**config.mk**
```make
export PLATFORM = asap7
export DESIGN_NAME = mc_controller
export DESIGN_NICKNAME = d
export VERILOG_FILES = /design/src/rtl/mc_controller_pkg.sv /design/src/rtl/mc_controller_alu_decoder.sv /design/src/rtl/mc_controller.sv
export SDC_FILE = /design/constraint.sdc
export NUM_CORES = 1
export LEC_CHECK = 0
export ABC_AREA = 1
export BUFFER_PORTS_ARGS = -buffer_cell BUFx2_ASAP7_75t_R
export CAP_MARGIN = 5
export CORE_UTILIZATION = 50
export CORNER = BC
export CTS_CLUSTER_SIZE = 14
export DETAILED_ROUTE_END_ITERATION = 8
export PLACE_DENSITY = 0.81
export REMOVE_ABC_BUFFERS = 1
export SLEW_MARGIN = 30
export SYNTH_ARGS = -nofsm -noshare
export SYNTH_HDL_FRONTEND = slang
export SYNTH_SLANG_ARGS = --single-unit
export TNS_END_PERCENT = 1
```
**constraint.sdc**
```tcl
# times in ps, capacitances in fF
create_clock -name clk -period 160 [get_ports clk]
set_clock_uncertainty 10 [all_clocks]
set_input_delay 0 -clock clk [delete_from_list [all_inputs] [get_ports clk]]
set_output_delay 0 -clock clk [all_outputs]
set_load 0.5 [all_outputs]
```
**src/rtl/mc_controller_pkg.sv**
```systemverilog
// rtl/mc_controller_pkg.sv - shared types and constants for the multicycle controller
package mc_controller_pkg;

  typedef enum logic [3:0] {
    S_FETCH,
    S_DECODE,
    S_MEMADR,
    S_MEMRD,
    S_MEMWB,
    S_MEMWR,
    S_EXECUTE,
    S_ALUWB,
    S_BRANCH,
    S_ADDIEXEC,
    S_ADDIWB,
    S_JUMP
  } state_t;

  typedef enum logic [1:0] {
    ALUOP_ADD   = 2'b00,
    ALUOP_SUB   = 2'b01,
    ALUOP_FUNCT = 2'b10,
    ALUOP_RSVD  = 2'b11
  } aluop_t;

  localparam logic [5:0] OP_LW    = 6'b100011;
  localparam logic [5:0] OP_SW    = 6'b101011;
  localparam logic [5:0] OP_RTYPE = 6'b000000;
  localparam logic [5:0] OP_BEQ   = 6'b000100;
  localparam logic [5:0] OP_ADDI  = 6'b001000;
  localparam logic [5:0] OP_J     = 6'b000010;

  localparam logic [5:0] FUNCT_ADD = 6'b100000;
  localparam logic [5:0] FUNCT_SUB = 6'b100010;
  localparam logic [5:0] FUNCT_AND = 6'b100100;
  localparam logic [5:0] FUNCT_OR  = 6'b100101;
  localparam logic [5:0] FUNCT_SLT = 6'b101010;

  localparam logic [2:0] ALUC_AND = 3'b000;
  localparam logic [2:0] ALUC_OR  = 3'b001;
  localparam logic [2:0] ALUC_ADD = 3'b010;
  localparam logic [2:0] ALUC_SUB = 3'b110;
  localparam logic [2:0] ALUC_SLT = 3'b111;

  function automatic logic op_known(input logic [5:0] op);
    return (op == OP_LW) || (op == OP_SW) || (op == OP_RTYPE) ||
           (op == OP_BEQ) || (op == OP_ADDI) || (op == OP_J);
  endfunction

endpackage

```
**src/rtl/mc_controller_alu_decoder.sv**
```systemverilog
// rtl/mc_controller_alu_decoder.sv - combinational aluop/funct to alucontrol mapping
module alu_decoder
  import mc_controller_pkg::*;
(
  input  aluop_t     aluop,
  input  logic [5:0] funct,
  output logic [2:0] alucontrol
);

  always_comb begin
    alucontrol = ALUC_ADD;
    case (aluop)
      ALUOP_SUB: alucontrol = ALUC_SUB;
      ALUOP_FUNCT: begin
        case (funct)
          FUNCT_ADD: alucontrol = ALUC_ADD;
          FUNCT_SUB: alucontrol = ALUC_SUB;
          FUNCT_AND: alucontrol = ALUC_AND;
          FUNCT_OR:  alucontrol = ALUC_OR;
          FUNCT_SLT: alucontrol = ALUC_SLT;
          default:   alucontrol = ALUC_ADD;
        endcase
      end
      default: alucontrol = ALUC_ADD;
    endcase
  end

endmodule

```
**src/rtl/mc_controller.sv**
```systemverilog
// rtl/mc_controller.sv - Moore FSM controller for a multicycle MIPS-style datapath
module mc_controller
  import mc_controller_pkg::*;
(
  input  logic       clk,
  input  logic       rst_n,
  input  logic [5:0] op,
  input  logic [5:0] funct,
  input  logic       zero,
  output logic [2:0] alucontrol,
  output logic       alusrca,
  output logic [1:0] alusrcb,
  output logic [1:0] pcsrc,
  output logic       pcen,
  output logic       iord,
  output logic       memwrite,
  output logic       irwrite,
  output logic       regwrite,
  output logic       regdst,
  output logic       memtoreg,
  output logic       instr_done,
  output logic       illegal_op
);

  state_t state, state_next;
  aluop_t aluop;
  logic   pcwrite, branch;
  logic   irwrite_raw, regwrite_raw, memwrite_raw, done_raw, illegal_raw;

  always_ff @(posedge clk or negedge rst_n) begin
    if (!rst_n) state <= S_FETCH;
    else        state <= state_next;
  end

  always_comb begin
    state_next = S_FETCH;
    case (state)
      S_FETCH: state_next = S_DECODE;
      S_DECODE: begin
        case (op)
          OP_LW, OP_SW: state_next = S_MEMADR;
          OP_RTYPE:     state_next = S_EXECUTE;
          OP_BEQ:       state_next = S_BRANCH;
          OP_ADDI:      state_next = S_ADDIEXEC;
          OP_J:         state_next = S_JUMP;
          default:      state_next = S_FETCH;
        endcase
      end
      S_MEMADR:   state_next = (op == OP_SW) ? S_MEMWR : S_MEMRD;
      S_MEMRD:    state_next = S_MEMWB;
      S_EXECUTE:  state_next = S_ALUWB;
      S_ADDIEXEC: state_next = S_ADDIWB;
      default:    state_next = S_FETCH;
    endcase
  end

  always_comb begin
    aluop        = ALUOP_ADD;
    alusrca      = 1'b0;
    alusrcb      = 2'b00;
    pcsrc        = 2'b00;
    pcwrite      = 1'b0;
    branch       = 1'b0;
    iord         = 1'b0;
    irwrite_raw  = 1'b0;
    regwrite_raw = 1'b0;
    memwrite_raw = 1'b0;
    regdst       = 1'b0;
    memtoreg     = 1'b0;
    done_raw     = 1'b0;
    illegal_raw  = 1'b0;
    case (state)
      S_FETCH: begin
        irwrite_raw = 1'b1;
        pcwrite     = 1'b1;
        alusrcb     = 2'b01;
      end
      S_DECODE: begin
        alusrcb     = 2'b11;
        illegal_raw = !op_known(op);
      end
      S_MEMADR, S_ADDIEXEC: begin
        alusrca = 1'b1;
        alusrcb = 2'b10;
      end
      S_MEMRD: iord = 1'b1;
      S_MEMWB: begin
        regwrite_raw = 1'b1;
        memtoreg     = 1'b1;
        done_raw     = 1'b1;
      end
      S_MEMWR: begin
        iord         = 1'b1;
        memwrite_raw = 1'b1;
        done_raw     = 1'b1;
      end
      S_EXECUTE: begin
        alusrca = 1'b1;
        aluop   = ALUOP_FUNCT;
      end
      S_ALUWB: begin
        regwrite_raw = 1'b1;
        regdst       = 1'b1;
        done_raw     = 1'b1;
      end
      S_BRANCH: begin
        alusrca  = 1'b1;
        aluop    = ALUOP_SUB;
        branch   = 1'b1;
        pcsrc    = 2'b01;
        done_raw = 1'b1;
      end
      S_ADDIWB: begin
        regwrite_raw = 1'b1;
        done_raw     = 1'b1;
      end
      S_JUMP: begin
        pcwrite  = 1'b1;
        pcsrc    = 2'b10;
        done_raw = 1'b1;
      end
      default: ;
    endcase
  end

  // Strobes are gated by rst_n so they drop the instant reset asserts.
  assign pcen       = rst_n & (pcwrite | (branch & zero));
  assign irwrite    = rst_n & irwrite_raw;
  assign regwrite   = rst_n & regwrite_raw;
  assign memwrite   = rst_n & memwrite_raw;
  assign instr_done = rst_n & done_raw;
  assign illegal_op = rst_n & illegal_raw;

  alu_decoder u_alu_decoder (
    .aluop      (aluop),
    .funct      (funct),
    .alucontrol (alucontrol)
  );

endmodule

```
After elaboration in Yosys (flattened, before gate mapping)
Cells that the tools add are included.
{"block": "totals", "inputBits": 15, "word_cells": 65, "out_inout_bits": 17, "regBits": 4}
{"block": "op_classes", "n_bitwise": 8, "n_eq_ne": 22, "reduce_logical": 15, "n_mux": 19}
{"op": "$eq 6x6->1 const B", "count": 6}
{"op": "$pmux 4 s6", "count": 1}
{"op": "$pmux 4 s5", "count": 1}
{"op": "$eq 4x3->1 const B", "count": 4}
{"op": "$eq 4x4->1 const B", "count": 4}
{"op": "$pmux 3 s4", "count": 1}
{"op": "$mux 1", "count": 11}
{"op": "$eq 4x2->1 const B", "count": 2}
{"op": "$pmux 2 s2", "count": 2}
{"op": "$reduce_or 2->1", "count": 4}
{"op": "$and 1x1->1", "count": 7}
{"op": "$eq 6x2->1 const B", "count": 1}
{"op": "$eq 6x3->1 const B", "count": 1}
{"op": "$eq 6x4->1 const B", "count": 1}
{"op": "$logic_not 6->1", "count": 1}
{"op": "$pmux 2 s3", "count": 1}
{"op": "$pmux 3 s2", "count": 1}
{"op": "$reduce_or 6->1", "count": 1}
{"op": "$logic_or 1x1->1", "count": 5}
{"op": "$eq 4x1->1 const B", "count": 1}
{"op": "$logic_not 4->1", "count": 1}
{"op": "$reduce_or 4->1", "count": 1}
{"op": "$mux 3", "count": 1}
{"op": "$reduce_or 3->1", "count": 1}
{"op": "4 further kinds", "count": 4}

Depth between registers and ports, before layout
{"block": "logic_depth", "word_depth": 9, "ltp_mapped": 7, "ltp_nobuf": 6}

Modules after synthesis
A second synthesis with hierarchy kept.
{"block": "hier_totals", "hier_cells": 110, "hier_area_um2": 12.335}
{"module": "mc_controller", "area_each_um2": 10.308, "cells_each": 88, "instances": 1, "seq_area_each_um2": 1.516}
{"module": "alu_decoder", "area_each_um2": 2.027, "cells_each": 22, "instances": 1, "seq_area_each_um2": 0.000}

Least setup slack after synthesis
Ideal clock, no wire load.
{"block": "synth_timing", "kind": "register to register", "from": "reg state[3]", "to": "reg state[1]", "t_arrival_ps": 121.6, "n_path_buf": 0, "setup_time_ps": 15.0, "stages_incl_launch_ff": 7, "path_slack_ps": 13.4, "cell_sequence": "DFFASRHQNx1 INVx1 NOR2x2 NAND2x2 NAND2x1 AOI21x1 NAND2x1"}
{"block": "synth_between", "elab_chain_len": 2, "word_cells_on_any_way": 7}
{"element": "start, declared", "line": "mc_controller.sv:25", "text": "state_t state, state_next;"}
{"element": "start signal, assigned", "line": "mc_controller.sv:32", "text": "else state <= state_next;"}
{"element": "$eq 4x4->1, or another cell as far along", "line": "mc_controller.sv:37", "text": "case (state)"}
{"element": "$pmux 4 s6 *", "line": "mc_controller.sv:37"}
{"element": "named net state_next[1]", "line": "mc_controller.sv:25"}
Mark *: on every way through the listed nets, which the timed path passes. The rest lies on a longest branch.

Worst setup path in the final report
{"block": "layout_timing", "from": "reg state[2]", "to": "out alucontrol[0]"}
{"block": "layout_between", "elab_chain_len": 4, "word_cells_on_any_way": 6}
{"element": "$eq 4x4->1 / $eq 4x3->1 (equally long branches)", "line": "mc_controller.sv:72", "text": "case (state)"}
{"element": "$pmux 2 s2 *", "line": "mc_controller.sv:72"}
{"element": "$eq 2x2->1 / $eq 2x1->1 (equally long branches)", "line": "mc_controller_alu_decoder.sv:12", "text": "case (aluop)"}
{"element": "$pmux 3 s2 *", "line": "mc_controller_alu_decoder.sv:12"}
{"element": "end, declared", "line": "mc_controller.sv:10", "text": "output logic [2:0] alucontrol,"}
Mark *: on every way between the ends. The rest lies on a longest branch, timed or not.

==> summary.txt <==
Outcome
  • Status: finished, violations left
  • Failing checks: negative setup slack

Clock tree
  • CTS HTree Levels: 1
  • Clk buf depth: 2
  • Clock transition at path regs: 8 ps
  • CTS Buf Count: 3
  • Worst skew pair latency: 25 ps
  • # clock sinks: 4
  • Root Driver: BUFx2
  • CTS tree: built

Pwr
  • PD cells: 31800 nW/um^2
  • Reg power frac: 0.112
  • Internal power: 0.270 mW
  • Net switching power: approximately 0.23 mW
  • VDD IR max: 15100 uV
  • Switching part of the total: 0.456
  • Final Power: 0.497 mW
  • Logic pwr share: 0.807
  • Leakage power: 10.4 nW
  • Clock Power Share: 0.081

Placed design
  • Gpl congestion: 0.498
  • # placed instances: ~170
  • Detail Placement HPWL: 195 microns
  • Port buffer count: 31
  • Placed Area: approximately 14 sq um
  • DP Worst Slack: 2.68 ps

Hold path
  • Worst Hold Depth: 5
  • Min-Delay Endpoint: state[1]
  • Hold WC Path Type: in -> reg
  • Min-delay src: op[3]

Worst setup path
  • Setup CP Type: reg -> out
  • Slowest cell on crit path: DFFASRHQNx1
  • CP required: 150 ps
  • Worst path cell trace: BUFx3, NOR2x2, NAND2x2, INVx3, NAND3x1, OAI21x1, BUFx3
  • Critical path endpoint category: output pin
  • Crit path max fanout: 5
  • R2R Path End: state[1]
  • Buf/Inv on CP: 3
  • Worst r2r src: state[2]
  • Crit path DAT: 168 ps
  • Critical path's largest stage delay: a little under 50 ps
  • Critical path launch point type: register
  • Crit path max-delay family: flip-flops
  • Most used cell, CP: BUFx3
  • Worst R2R Setup Slack: -2 ps
  • Worst reg2reg path depth: 7

STA
  • Final hold vios: 0
  • Worst Tran Pin Value: 35.7 ps
  • Worst setup margin: -17.9 ps
  • Fmax: between 5 and 6 GHz
  • Slew Limit Fails: 0
  • Hold_ws: 1.02 ps
  • RSZ-0062 raised after global routing: yes
  • Final min period: 178 ps
  • Setup TNS: -108 ps
  • Final worst-path cycle share: 1.11
  • Slew Limit Headroom: 0.888
  • Final Setup Violations: 13

Finish
  • Reg with most FFs: state
  • Fillers: 109
  • Max reg flops: 4
  • Fraction of layout instances using a drive strength above 1: 0.480
  • Synth-to-Final Area Change: 47.0%
  • Cell area after layout: 15.6 sq um
  • # nets final: 167
  • Commonest non-fill, non-tap cell in the layout: BUFx2
  • Final cell count without fillers: 182
  • N_diodes: 0
  • Final core utilization: 0.798
  • Most frequent cells in the layout: BUFx2, NOR2x1, BUFx3
  • Biggest regs: state x4

Synth
  • Synth Area per Inst: approximately 0.11 sq um
  • Syn Inst Count: 98
  • Register area share after synthesis: 0.142
  • #FFs+latches synth: 4
  • Synth area leaders: DFFASRHQNx1, NOR2x1, NAND3x1
  • Ys Warns: 1
  • Synth area leader: DFFASRHQNx1
  • Post-synthesis cell type count: 20
  • Share of the synthesized area in the top cell type: 0.142
  • Mapped cell area: 10.6 sq um

Floorplanning
  • Io pins: 32
  • Effective utilization at floorplan: 0.543
  • Chip width: roughly 6.6 microns
  • Site Rows: 16
  • Die Height: 6.61 microns
  • Core ar.: between 15 and 20 sq um
  • Die area: 43.7 sq um

Route
  • Post-route DRC violation count: 0
  • Pre-Repair DR Iteration Count: 2
  • Via count: 982
  • Drt wl/cell: 1.31 microns
  • Routed vias/inst: 5.40
  • Final WL: 239 microns
  • DR iter-0 viols: 17
  • Final ANT Viol Nets: 0

Flow run
  • Max-cap viol count: 0

GRT
  • Vias in the first global route: 967
  • Global-route wire length before repair: roughly 410 microns
  • Largest net degree at the start of global routing: 10
  • Remaining global-route overflow: 0
  • GR Util All Layers: 0.0737
-- Yosys cell counts --
master / count
AND2x2: 4
AND3x1: 9
AND3x2: 2
AO21x1: 6
AOI21x1: 3
BUFx3: 1
BUFx6f: 2
DFFASRHQNx1: 4
INVx1: 11
INVx2: 2
INVx4: 1
INVx5: 1
NAND2x1: 12
NAND2x2: 3
NAND3x1: 8
NOR2x1: 16
NOR2x2: 5
OA21x2: 1
OAI21x1: 6
TIEHIx1: 1
-- logic make-up (layout without fill, tap and decap cells) --
kind of cell	after synthesis	after routing	share of synthesized area
AND/OR/NAND/NOR	59	59	0.586
buffers and inverters	18	67	0.110
AO/OA/AOI/OAI	16	16	0.158
flip-flops	4	4	0.142
other	1	4	0.00411
-- layout make-up --
| cell class | count | area [sq um] | share of cell area |
|---|---|---|---|
| well taps | 32 | 0.933 | 0.0596 |
| tie cells | 4 | 0.175 | 0.0112 |
| flip-flops and latches | 4 | 1.52 | 0.0969 |
| inverters | 15 | 0.816 | 0.0522 |
| clock buffers | 3 | 0.219 | 0.0140 |
| repair buffers | 49 | 4.01 | 0.256 |
| multi-input cells | 75 | 7.98 | 0.510 |
-- worst register-to-register path, delay by kind of cell, from the launching register on --
kind                   cells  stage delay, ps
AND/OR/NAND/NOR            4              44
buffers and inverters      2              36
AO/OA/AOI/OAI              1               9
flip-flops                 1              50
-- layer usage --
| metal | up-vias | global-route usage | wire (microns) |
|---|---|---|---|
| M7 | - | 0 | 0 |
| M6 | 0 | 0 | 0 |
| M5 | 0 | 0.0361 | 13 |
| M4 | 18 | 0.0333 | 25 |
| M3 | 68 | 0.162 | 126 |
| M2 | 486 | 0.126 | 73 |
| M1 | 410 | - | - |
-- how the worst max path moves through the flow --
stage | end | cells past startpoint | start
global placement | alucontrol[0] | 7 | state[2]
finish | alucontrol[0] | 7 | state[2]
detailed placement | illegal_op | 8 | state[1]
global route | alucontrol[0] | 7 | state[2]
floorplan | state[3] | 6 | state[1]
CTS | alucontrol[0] | 7 | state[2]
-- power groups by stage --
stage / Sequential [mW] / Clock (mW) / Combinational, mW
after global routing: 0.0565 / 0.0426 / 0.416
final: 0.0558 / 0.0402 / 0.401
after floorplan: 0.0841 / 0 / 0.202
after CTS: 0.0559 / 0.0406 / 0.376
after detailed placement: 0.0564 / 0 / 0.330
after global placement: 0.0563 / 0 / 0.325
-- repair_timing --
action | CTS | global route
hold endpoints to repair | 5 | 0
setup buffers | 7 | 2
setup endpoints to repair | 10 | 16
cloned | 0 | 0
pin swaps | 7 | 6
resized for setup | 6 | 4
hold buffers | 5 | 0
(Power assumes the default switching activity.)
